==> src/rtl/collision_detector.sv <==
// rtl/collision_detector.sv - Pacman move/collision classifier over a maze RAM (optional POWER_PELLET_EN)
module collision_detector #(
    parameter int MAZE_W = 28,
    parameter int MAZE_H = 31
) (
    input  logic       CLOCK_50,
    input  logic       reset,
    input  logic       move_req,
    input  logic [4:0] target_x,
    input  logic [4:0] target_y,
    input  logic [4:0] ghost_x,
    input  logic [4:0] ghost_y,
    output logic [9:0] tile_addr,
    input  logic [1:0] tile_rdata,
    output logic       tile_we,
    output logic [1:0] tile_wdata,
    output logic       busy,
    output logic       done,
    output logic       move_ok,
    output logic [3:0] collision_type
);

    typedef enum logic [2:0] {
        S_IDLE,
        S_READ,
        S_CLASSIFY,
        S_WRITE,
        S_DONE
    } state_t;

    localparam logic [3:0] CT_NONE  = 4'b0000;
    localparam logic [3:0] CT_WALL  = 4'b0001;
    localparam logic [3:0] CT_PILL  = 4'b0010;
    localparam logic [3:0] CT_POWER = 4'b0100;
    localparam logic [3:0] CT_GHOST = 4'b1000;

    state_t     state_q, state_d;
    logic [4:0] tx_q, tx_d;
    logic [4:0] ty_q, ty_d;
    logic [4:0] gx_q, gx_d;
    logic [4:0] gy_q, gy_d;
    logic [3:0] class_q, class_d;
    logic       ok_q, ok_d;
    logic       in_bounds;
    logic       ghost_hit;

    always_ff @(posedge CLOCK_50 or negedge reset) begin
        if (!reset) begin
            state_q <= S_IDLE;
            tx_q    <= '0;
            ty_q    <= '0;
            gx_q    <= '0;
            gy_q    <= '0;
            class_q <= CT_NONE;
            ok_q    <= 1'b0;
        end else begin
            state_q <= state_d;
            tx_q    <= tx_d;
            ty_q    <= ty_d;
            gx_q    <= gx_d;
            gy_q    <= gy_d;
            class_q <= class_d;
            ok_q    <= ok_d;
        end
    end

    assign in_bounds = (32'(tx_q) < MAZE_W) && (32'(ty_q) < MAZE_H);
    assign ghost_hit = (tx_q == gx_q) && (ty_q == gy_q);

    always_comb begin
        state_d = state_q;
        tx_d    = tx_q;
        ty_d    = ty_q;
        gx_d    = gx_q;
        gy_d    = gy_q;
        class_d = class_q;
        ok_d    = ok_q;
        case (state_q)
            S_IDLE: begin
                if (move_req) begin
                    tx_d    = target_x;
                    ty_d    = target_y;
                    gx_d    = ghost_x;
                    gy_d    = ghost_y;
                    state_d = S_READ;
                end
            end
            S_READ: state_d = S_CLASSIFY;
            S_CLASSIFY: begin
                // Ghost wins over everything, so a ghost sitting on a pill leaves the pill intact.
                if (ghost_hit) begin
                    class_d = CT_GHOST;
                end else if (!in_bounds || tile_rdata == 2'b01) begin
                    class_d = CT_WALL;
                end else if (tile_rdata == 2'b11) begin
`ifdef POWER_PELLET_EN
                    class_d = CT_POWER;
`else
                    class_d = CT_PILL;
`endif
                end else if (tile_rdata == 2'b10) begin
                    class_d = CT_PILL;
                end else begin
                    class_d = CT_NONE;
                end
                ok_d    = (class_d != CT_WALL);
                state_d = S_WRITE;
            end
            S_WRITE: state_d = S_DONE;
            S_DONE:  state_d = S_IDLE;
            default: state_d = S_IDLE;
        endcase
    end

    assign tile_addr      = {ty_q, tx_q};
    assign tile_wdata     = 2'b00;
    assign tile_we        = (state_q == S_WRITE) && ((class_q == CT_PILL) || (class_q == CT_POWER));
    assign busy           = (state_q != S_IDLE);
    assign done           = (state_q == S_DONE);
    assign move_ok        = (state_q == S_DONE) ? ok_q : 1'b0;
    assign collision_type = (state_q == S_DONE) ? class_q : CT_NONE;

endmodule
==> config.mk <==
export PLATFORM = asap7
export DESIGN_NAME = collision_detector
export DESIGN_NICKNAME = d
export VERILOG_FILES = /design/src/rtl/collision_detector.sv
export SDC_FILE = /design/constraint.sdc
export NUM_CORES = 1
export LEC_CHECK = 0
export ABC_AREA = 1
export BUFFER_PORTS_ARGS = -buffer_cell BUFx2_ASAP7_75t_R
export CORE_MARGIN = 1.5
export CORE_UTILIZATION = 35
export CORNER = TC
export CTS_CLUSTER_SIZE = 25
export DETAILED_ROUTE_END_ITERATION = 16
export PLACE_DENSITY = 0.63
export SLEW_MARGIN = 20
export SYNTH_ARGS = -nofsm -noshare
export SYNTH_HDL_FRONTEND = slang
export SYNTH_SLANG_ARGS = --single-unit
==> constraint.sdc <==
# times in ps, capacitances in fF
create_clock -name CLOCK_50 -period 230 [get_ports CLOCK_50]
set_clock_uncertainty 20 [all_clocks]
set_input_delay 11.5 -clock CLOCK_50 [delete_from_list [all_inputs] [get_ports CLOCK_50]]
set_output_delay 11.5 -clock CLOCK_50 [all_outputs]
set_load 1 [all_outputs]
==> results of run 1 <==
==> metal layers <==
metal	global-route usage (%)	share of wire, %
M7	0	0
M6	0	0
M5	1.59	3.0
M4	2.22	9.4
M3	10.7	47
M2	12.1	40
==> flip-flops by register name, indices dropped and copies added (netlist names) <==
name	flops
class_q	3
state_q	3
ok_q	1
gx_q	5
ty_q	5
tx_q	5
gy_q	5
==> Yosys cell counts <==
| master | instances | share of area (%) |
|---|---|---|
| DFFASRHQNx1 | 27 | 43 |
| AND3x1 | 16 | 5.9 |
| INVx1 | 16 | 2.9 |
| NAND2x1 | 16 | 5.9 |
| OA21x2 | 10 | 4.3 |
| XNOR2x2 | 10 | 6.8 |
| AO21x1 | 9 | 3.3 |
| XOR2x2 | 9 | 6.1 |
| NOR2x1 | 7 | 2.6 |
| AND2x2 | 5 | 1.8 |
| BUFx2 | 4 | 1.2 |
| NAND3x1 | 4 | 2.7 |
| NOR3x1 | 4 | 2.7 |
| AOI21x1 | 3 | 1.5 |
| AO21x2 | 2 | 0.86 |
| BUFx3 | 2 | 0.74 |
| INVx3 | 2 | 0.61 |
| NAND2x2 | 2 | 1.2 |
| OAI21x1 | 2 | 0.98 |
| AND3x4 | 1 | 0.86 |
| AND4x1 | 1 | 0.43 |
| AOI22x1 | 1 | 0.61 |
| BUFx4f | 1 | 0.49 |
| BUFx6f | 1 | 0.61 |
| INVx2 | 1 | 0.25 |
| INVx4 | 1 | 0.37 |
| TIEHIx1 | 1 | 0.18 |
| TIELOx1 | 1 | 0.18 |
| XOR2x1 | 1 | 0.74 |
==> logic make-up after synthesis <==
group / count (synthesis)
AO/OA/AOI/OAI: 27
buffers and inverters: 28
flip-flops: 27
other: 2
AND/OR/NAND/NOR: 56
XOR/XNOR: 20
==> stage by stage <==
stage | worst slack, ps | hold WS, ps | setup TNS [ps] | util [%] | total power, uW
floorplan | 14.6 | -29.7 | 0 | - | 743
global placement | 5.41 | 15.0 | 0 | 44.6 | 835
detailed placement | 3.57 | 15.2 | 0 | 44.6 | 839
CTS | -30.3 | 1.56 | -462 | 54.6 | 980
global route | -40.7 | 0.0821 | -689 | 56.5 | 1070
finish | -30.2 | 2.57 | -481 | 56.5 | 1030
==> how the worst max path moves through the flow <==
stage	endpoint	slack, ps	cells past startpoint
floorplan	class_q[0]	15	6
global placement	class_q[0]	5	6
detailed placement	class_q[0]	4	6
CTS	tile_we	-30	5
global route	tile_we	-41	5
finish	tile_we	-30	5
==> area by class of cell <==
class	instances	area (um^2)	area share, %
flip-flops and latches	27	10.2	27.3
inverters	20	1.05	2.80
tie cells	30	1.31	3.50
repair buffers	133	10.5	28.0
clock buffers	4	0.423	1.13
multi-input cells	103	12.3	32.7
well taps	60	1.75	4.66
==> worst max-delay path, cell delays in order (launching register included) <==
cell	delay, ps
DFFASRHQNx1	70
BUFx3	27
NOR2x2	12
AND2x4	20
AND4x1	28
BUFx3	18
==> repair_timing <==
item / CTS / global route
hold endpoints to repair: 51 / 0
pin swaps: 5 / 11
gates cloned: 0 / 1
setup buffers: 8 / 4
gates resized for setup: 11 / 20
endpoints found under the setup margin: 8 / 30
hold buffers: 72 / 0
==> cell usage in the layout (no fill, tap or decap) <==
master / instances
NOR2x2: 1
AO21x2: 2
OAI21x1: 2
NAND3x1: 4
AO21x1: 9
TIELOx1: 3
NOR2x1: 6
NAND2x1: 8
AND2x4: 1
NAND2x2: 10
BUFx10: 1
XOR2x2: 9
BUFx3: 15
AND3x1: 16
TIEHIx1: 27
AND3x4: 1
DFFASRHQNx1: 27
NOR3x1: 4
INVx2: 3
AOI22x1: 1
BUFx2: 113
BUFx6f: 8
INVx1: 13
XOR2x1: 1
OA21x2: 10
INVx4: 1
XNOR2x2: 10
AND2x2: 4
AND4x1: 1
AOI21x1: 3
INVx3: 3
==> power groups by stage <==
stage               clock, uW  sequential (uW)  combinational, uW
finish                   75.1              316                637
global route             79.0              322                670
CTS                      76.0              313                592
detailed placement          0              320                518
global placement            0              320                515
floorplan                   0              314                429
==> impl_metrics.env, run 1 <==
export IMPL_hold_path_depth=5
export IMPL_grt_pass1_vias=1929
export IMPL_synthToLayoutAreaGrowth_pct=58.2
export IMPL_htree_levels=1
export IMPL_drv_cap=0
export IMPL_wl_m4_um=50
export IMPL_whs_endpoint="gx_q[3]"
export IMPL_dieArea_um2=126
export IMPL_seqPwrFrac_pct=30.7
export IMPL_fin_cells=377
export IMPL_ant_nets=0
export IMPL_ys_warn_count=1
export IMPL_rr_worst_depth=6
export IMPL_r2r_slack_ps=-27
export IMPL_insertion_delay_ps=52
export IMPL_path_class="flip-flop to output pin"
export IMPL_drive_above_1_share_pct=60.6
export IMPL_ir_drop_mv=6.28
export IMPL_hold_start="ghost_x[3]"
export IMPL_relSlewSlack_pct=62.1
export IMPL_ioPinCount=45
export IMPL_p_clk_share_pct=7.3
export IMPL_synth_xor_area_share_pct=13.6
export IMPL_p_leak_uw=0.0279
export IMPL_synth_adder_area_share_pct=0
export IMPL_final_area_um2=37.5
export IMPL_routedWlPerCell_um=1.42
export IMPL_vias=1912
export IMPL_r2r_end="gy_q[1]"
export IMPL_cts_tree="built"
export IMPL_n_antenna_cell=0
export IMPL_synth_yosys_seq_area_share_pct=43.1
export IMPL_worst_ep_arrival_time_ps=229
export IMPL_dp_cells=288
export IMPL_setup_viol=28
export IMPL_dp_hpwl_um=379
export IMPL_hp_class="primary input to flip-flop"
export IMPL_synthSimpleGateAreaFrac_pct=24.1
export IMPL_overflow=0
export IMPL_finalCriticalPeriod_ps=260
export IMPL_violations="negative setup slack"
export IMPL_cts_num_sinks=27
export IMPL_synth_compound_area_share_pct=11.5
export IMPL_combPwrFrac_pct=62.0
export IMPL_grt_usage_pct=5.46
export IMPL_drtIter0Drc=25
export IMPL_first_pass_iters=3
export IMPL_drt_m2_wl_um=216
export IMPL_cp_startpoint="state_q[0]"
export IMPL_clkTransAtPathRegs_ps=48
export IMPL_grt_first_pass_wirelength_um=887
export IMPL_max_freq_mhz=3840
export IMPL_drc_errors=0
export IMPL_grt_setup_unrepaired="true"
export IMPL_netlist_instances=160
export IMPL_worst_path_max_fanout=4
export IMPL_core_um2=66.5
export IMPL_routed_wl_um=534
export IMPL_vias_per_cell=5.07
export IMPL_port_buffers=41
export IMPL_clockBufferDepth=2
export IMPL_yosys_register_bits=27
export IMPL_start_util_pct=35.7
export IMPL_die_height_um=11.2
export IMPL_swShare_pct=37.8
export IMPL_nets=343
export IMPL_cts_buffers=3
export IMPL_reg2reg_from="state_q[2]"
export IMPL_powerDensity_nw_per_um2=27400
export IMPL_nFillCells=365
export IMPL_wl_m3_um=251
export IMPL_max_slew_worst_pin_slew_ps=121
export IMPL_setup_slack_ps=-30.2
export IMPL_status="finished with violations"
export IMPL_postSynthAreaPerCell_um2=0.148
export IMPL_die_x_um=11.2
export IMPL_switchingPower_uw=389
export IMPL_placed_cell_area_um2=29.6
export IMPL_startpoint_type="flip-flop"
export IMPL_rows=30
export IMPL_place_congestion=0.529
export IMPL_root_buffer="BUFx2"
export IMPL_synth_comb_area_leader="simple AND/OR/NAND/NOR gates"
export IMPL_mappedNetlistArea_um2=23.7
export IMPL_grt_max_degree=28
export IMPL_internal_power_uw=639
export IMPL_drv_slew=0
export IMPL_critPathCaptureType="output pin"
export IMPL_period_share_pct=113
export IMPL_cp_required_ps=199
export IMPL_finalHoldViolations=0
export IMPL_synth_cell_types=29
No activity file was read; power rests on OpenSTA's default activity.
==> run 2: changes to the inputs <==
Settings changed: TNS_END_PERCENT set to 50.
==> impl_metrics.env, run 2 (synthesis gave the netlist of run 1 again) <==
export IMPL_root_buffer="BUFx2"
export IMPL_critPathCaptureType="output pin"
export IMPL_violations="negative setup slack"
export IMPL_drv_slew=0
export IMPL_n_antenna_cell=0
export IMPL_die_x_um=11.2
export IMPL_rows=30
export IMPL_totalPowerFinal_uw=1010
export IMPL_nets=339
export IMPL_drv_cap=0
export IMPL_cp_startpoint="state_q[0]"
export IMPL_finalCriticalPeriod_ps=260
export IMPL_grt_pass1_vias=1925
export IMPL_ant_nets=0
export IMPL_ioPinCount=45
export IMPL_dp_cells=288
export IMPL_nFillCells=364
export IMPL_gr_usage_m2_pct=12.0
export IMPL_vias_per_cell=5.16
export IMPL_placed_cell_area_um2=29.6
export IMPL_clkTransAtPathRegs_ps=48
export IMPL_final_area_um2=37.0
export IMPL_period_share_pct=113
export IMPL_grtUsagem3_pct=10.7
export IMPL_max_freq_mhz=3840
export IMPL_final_common_cell="BUFx2"
export IMPL_max_slew_worst_pin_slew_ps=121
export IMPL_crit_top_cell="BUFx3"
export IMPL_status="finished with violations"
export IMPL_hp_class="primary input to flip-flop"
export IMPL_setup_slack_ps=-30.5
export IMPL_grt_max_degree=28
export IMPL_hold_start="ghost_y[2]"
export IMPL_htree_levels=1
export IMPL_cpMaxStageDelayCell="DFFASRHQNx1"
export IMPL_critPathTopFamily="flip-flops"
export IMPL_p_leak_uw=0.0272
export IMPL_layout_common_cells="BUFx2 (113), DFFASRHQNx1 (27), TIEHIx1 (27), AND3x1 (16), INVx1 (13)"
export IMPL_dieArea_um2=126
export IMPL_top_usage_layer="M2"
export IMPL_routedWlPerCell_um=1.44
export IMPL_setup_tns_ps=-440
export IMPL_routed_wl_um=536
export IMPL_vias=1924
export IMPL_grt_first_pass_wirelength_um=885
export IMPL_powerDensity_nw_per_um2=27200
export IMPL_place_congestion=0.529
export IMPL_fin_cells=373
export IMPL_synthToLayoutAreaGrowth_pct=56.0
export IMPL_dp_hpwl_um=379
export IMPL_setup_viol=28
export IMPL_port_buffers=41
export IMPL_cts_buffers=3
export IMPL_start_util_pct=35.7
export IMPL_path_class="flip-flop to output pin"
export IMPL_overflow=0
export IMPL_clockBufferDepth=2
export IMPL_startpoint_type="flip-flop"
export IMPL_insertion_delay_ps=53
export IMPL_seq_area_um2=10.2
export IMPL_worst_path_max_fanout=4
export IMPL_drive_above_1_share_pct=59.4
export IMPL_drc_errors=0
export IMPL_post_route_util_pct=55.7
export IMPL_reg2reg_from="state_q[2]"
export IMPL_multiInputGateArea_um2=12.2
export IMPL_finalHoldViolations=0
export IMPL_ir_drop_mv=6.17
export IMPL_die_height_um=11.2
export IMPL_cp_required_ps=199
export IMPL_grt_setup_unrepaired="true"
export IMPL_first_pass_iters=3
export IMPL_worst_ep_arrival_time_ps=229
export IMPL_cts_num_sinks=27
export IMPL_slowest_delay_ps=70
export IMPL_core_um2=66.5
export IMPL_drtIter0Drc=32
export IMPL_grt_usage_pct=5.45
export IMPL_m4_usage_pct=2.28
export IMPL_cts_tree="built"
export IMPL_crit_buf_inv=2
export IMPL_relSlewSlack_pct=62.2
export IMPL_path_cells="BUFx3 > NOR2x2 > AND2x4 > AND4x1 > BUFx3"
-- run 2: metrics by stage --
stage	setup slack [ps]	hold slack [ps]
5_1_grt	-40.7	0.0820
4_1_cts	-30.3	1.56
6_report	-30.5	1.56
3_5_place_dp	3.57	15.2
3_3_place_gp	5.41	15.0
2_1_floorplan	14.6	-29.7
-- run 2: timing repair --
item	CTS	global route
endpoints found under the setup margin	8	30
setup buffers	7	1
pin swaps	3	9
hold buffers	72	0
endpoints found under the hold margin	51	0
cloned	0	1
gates resized for setup	11	16
-- run 2: path summary, 6_finish.rpt --
check / end / slack, ps / depth (start not counted)
max in group asynchronous: gx_q[2] / 147 / 5
max: tile_we / -30 / 5
max reg2reg: gy_q[1] / -24 / 6
min reg2reg: ok_q / 48 / 2
min in group asynchronous: gx_q[4] / 11 / 5
min: gy_q[2] / 2 / 5
-- run 2: routing by layer --
metal	part of all wire [%]	routed length [um]
M5	3.0	16
M6	0	0
M3	47	251
M2	41	218
M7	0	0
M4	9.1	49
-- run 2: worst min-delay path, delay by kind of cell --
family	cells	cell delay, ps
buffers and inverters	4	65
AO/OA/AOI/OAI	1	22
-- run 2: report_power, final --
part / internal, uW / switching (uW)
Clock: 31.8 / 43.6
Sequential: 234 / 82.6
Combinational: 359 / 257
Total: 624 / 383
-- run 2: layout make-up --
type | count | area share (%)
Multi-Input combinational cell | 103 | 32.8
Sequential cell | 27 | 27.6
Tie cell | 30 | 3.54
Tap cell | 60 | 4.73
Clock buffer | 4 | 1.14
Inverter | 20 | 2.84
Timing Repair Buffer | 129 | 27.3
==> run 3: changes to the inputs <==
==> constraint.sdc (replaced) <==
# times in ps, capacitances in fF
create_clock -name CLOCK_50 -period 230 [get_ports CLOCK_50]
set_clock_uncertainty 20 [all_clocks]
set_input_delay 34.5 -clock CLOCK_50 [delete_from_list [all_inputs] [get_ports CLOCK_50]]
set_output_delay 34.5 -clock CLOCK_50 [all_outputs]
set_load 1 [all_outputs]
==> impl_metrics.env, run 3 (synthesis gave the netlist of run 1 again) <==
export IMPL_ir_drop_mv=6.13
export IMPL_p_leak_uw=0.0282
export IMPL_seqPwrFrac_pct=29.1
export IMPL_grt_pass1_vias=1737
export IMPL_p_clk_share_pct=6.8
export IMPL_vias_per_cell=5.24
export IMPL_drv_cap=0
export IMPL_setup_tns_ps=-813
export IMPL_overflow=0
export IMPL_finalHoldViolations=0
export IMPL_final_common_cell="BUFx2"
export IMPL_path_class="flip-flop to output pin"
export IMPL_start_util_pct=35.7
export IMPL_rows=30
export IMPL_ioPinCount=45
export IMPL_place_congestion=0.522
export IMPL_cp_required_ps=176
export IMPL_drive_above_1_share_pct=56.8
export IMPL_grt_setup_unrepaired="true"
export IMPL_r2r_slack_ps=-33
export IMPL_drv_slew=0
export IMPL_nFillCells=365
export IMPL_cts_tree="built"
export IMPL_synthToLayoutAreaGrowth_pct=52.3
export IMPL_grt_usage_pct=4.87
export IMPL_violations="negative setup slack"
export IMPL_max_freq_mhz=3550
export IMPL_insertion_delay_ps=53
export IMPL_die_x_um=11.2
export IMPL_status="finished with violations"
export IMPL_nets=313
export IMPL_swShare_pct=36.6
export IMPL_drc_errors=0
export IMPL_switchingPower_uw=398
export IMPL_worst_ep_arrival_time_ps=227
export IMPL_endpoint="tile_we"
export IMPL_wl_m3_um=246
export IMPL_n_antenna_cell=0
export IMPL_wl_m4_um=54
export IMPL_post_route_util_pct=54.4
export IMPL_first_pass_iters=2
export IMPL_drtIter0Drc=9
export IMPL_cts_num_sinks=27
export IMPL_grt_first_pass_wirelength_um=791
export IMPL_critPathCaptureType="output pin"
export IMPL_rr_worst_depth=7
export IMPL_grt_max_degree=28
export IMPL_cp_startpoint="state_q[0]"
export IMPL_clkTransAtPathRegs_ps=49
export IMPL_clockBufferDepth=2
export IMPL_period_share_pct=123
export IMPL_routed_wl_um=522
export IMPL_powerDensity_nw_per_um2=30000
export IMPL_core_um2=66.5
export IMPL_relSlewSlack_pct=63.0
export IMPL_dp_hpwl_um=369
export IMPL_dieArea_um2=126
export IMPL_layout_common_cells="BUFx2 (62), BUFx3 (31), DFFASRHQNx1 (27), TIEHIx1 (27), AND3x1 (16)"
export IMPL_port_buffers=41
export IMPL_cts_buffers=3
export IMPL_setup_viol=30
export IMPL_internal_power_uw=688
export IMPL_max_slew_worst_pin_slew_ps=118
export IMPL_htree_levels=1
export IMPL_r2r_end="tx_q[1]"
export IMPL_drt_m2_wl_um=202
export IMPL_reg2reg_from="state_q[0]"
export IMPL_startpoint_type="flip-flop"
export IMPL_finalCriticalPeriod_ps=282
export IMPL_hp_class="primary input to flip-flop"
export IMPL_worst_path_max_fanout=4
export IMPL_ant_nets=0
export IMPL_routedWlPerCell_um=1.50
export IMPL_setup_slack_ps=-51.9
export IMPL_place_ws_ps=5.02
export IMPL_combPwrFrac_pct=64.1
export IMPL_die_height_um=11.2
export IMPL_root_buffer="BUFx2"
export IMPL_vias=1817
==> run 3: cell types whose count changed in the layout (fill, tap and decap cells not counted), sizes merged <==
cell / previous run / this run
BUF: 133 / 107
==> run 3: cell type report <==
cell class	count	area [um^2]	share of cell area (%)
clock buffers	4	0.423	1.17
tie cells	30	1.31	3.63
multi-input cells	103	12.2	33.8
flip-flops and latches	27	10.2	28.3
inverters	20	1.08	2.98
repair buffers	103	9.14	25.3
well taps	60	1.75	4.84
==> run 3: power groups by stage <==
stage                     clock network, uW  logic, uW  registers (uW)
final                                  74.2        695             316
after global routing                   77.8        724             323
after CTS                              74.3        602             310
after detailed placement                  0        520             320
after global placement                    0        519             319
after floorplan                           0        429             314
==> run 3: worst min-delay path by stage <==
| stage | endpoint | slack, ps | cells after the start | startpoint |
|---|---|---|---|---|
| after floorplan | class_q[0] | -7 | 0 | reset |
| after global placement | gx_q[4] | 38 | 1 | reset |
| after detailed placement | gx_q[4] | 39 | 1 | reset |
| after CTS | ty_q[3] | 2 | 4 | target_y[3] |
| after global routing | ty_q[3] | 0.9 | 4 | target_y[3] |
| final | ty_q[3] | 1 | 4 | target_y[3] |
==> run 3: timing repair <==
action	4_1_cts	5_1_grt
resized for setup	22	34
setup buffers	12	6
pin swaps	11	5
setup endpoints to repair	22	41
hold buffers	34	0
cloned	0	4
endpoints found under the hold margin	50	0
==> run 3: metrics by stage <==
stage,instance area (um^2),power [uW],cells,hold WS [ps]
after floorplan,25.0,743,188,-6.66
after global placement,29.7,838,289,38.1
after detailed placement,29.7,840,289,38.5
after CTS,34.1,986,338,2.17
after global routing,36.2,1120,347,0.889
final,36.2,1090,347,1.49
==> run 3: routing by layer <==
layer,global-route usage [%],share of wire [%],vias up
M1,-,-,727
M2,10.1,39,972
M3,9.66,47,98
M4,2.60,10,20
M5,1.46,3.4,0
M6,0,0,0
M7,0,0,-
==> run 3: worst max-delay path, cell delays in order (launching register included) <==
cell,delay (ps)
DFFASRHQNx1,83
NOR2x1,20
AND2x2,25
AND4x1,28
BUFx3,18
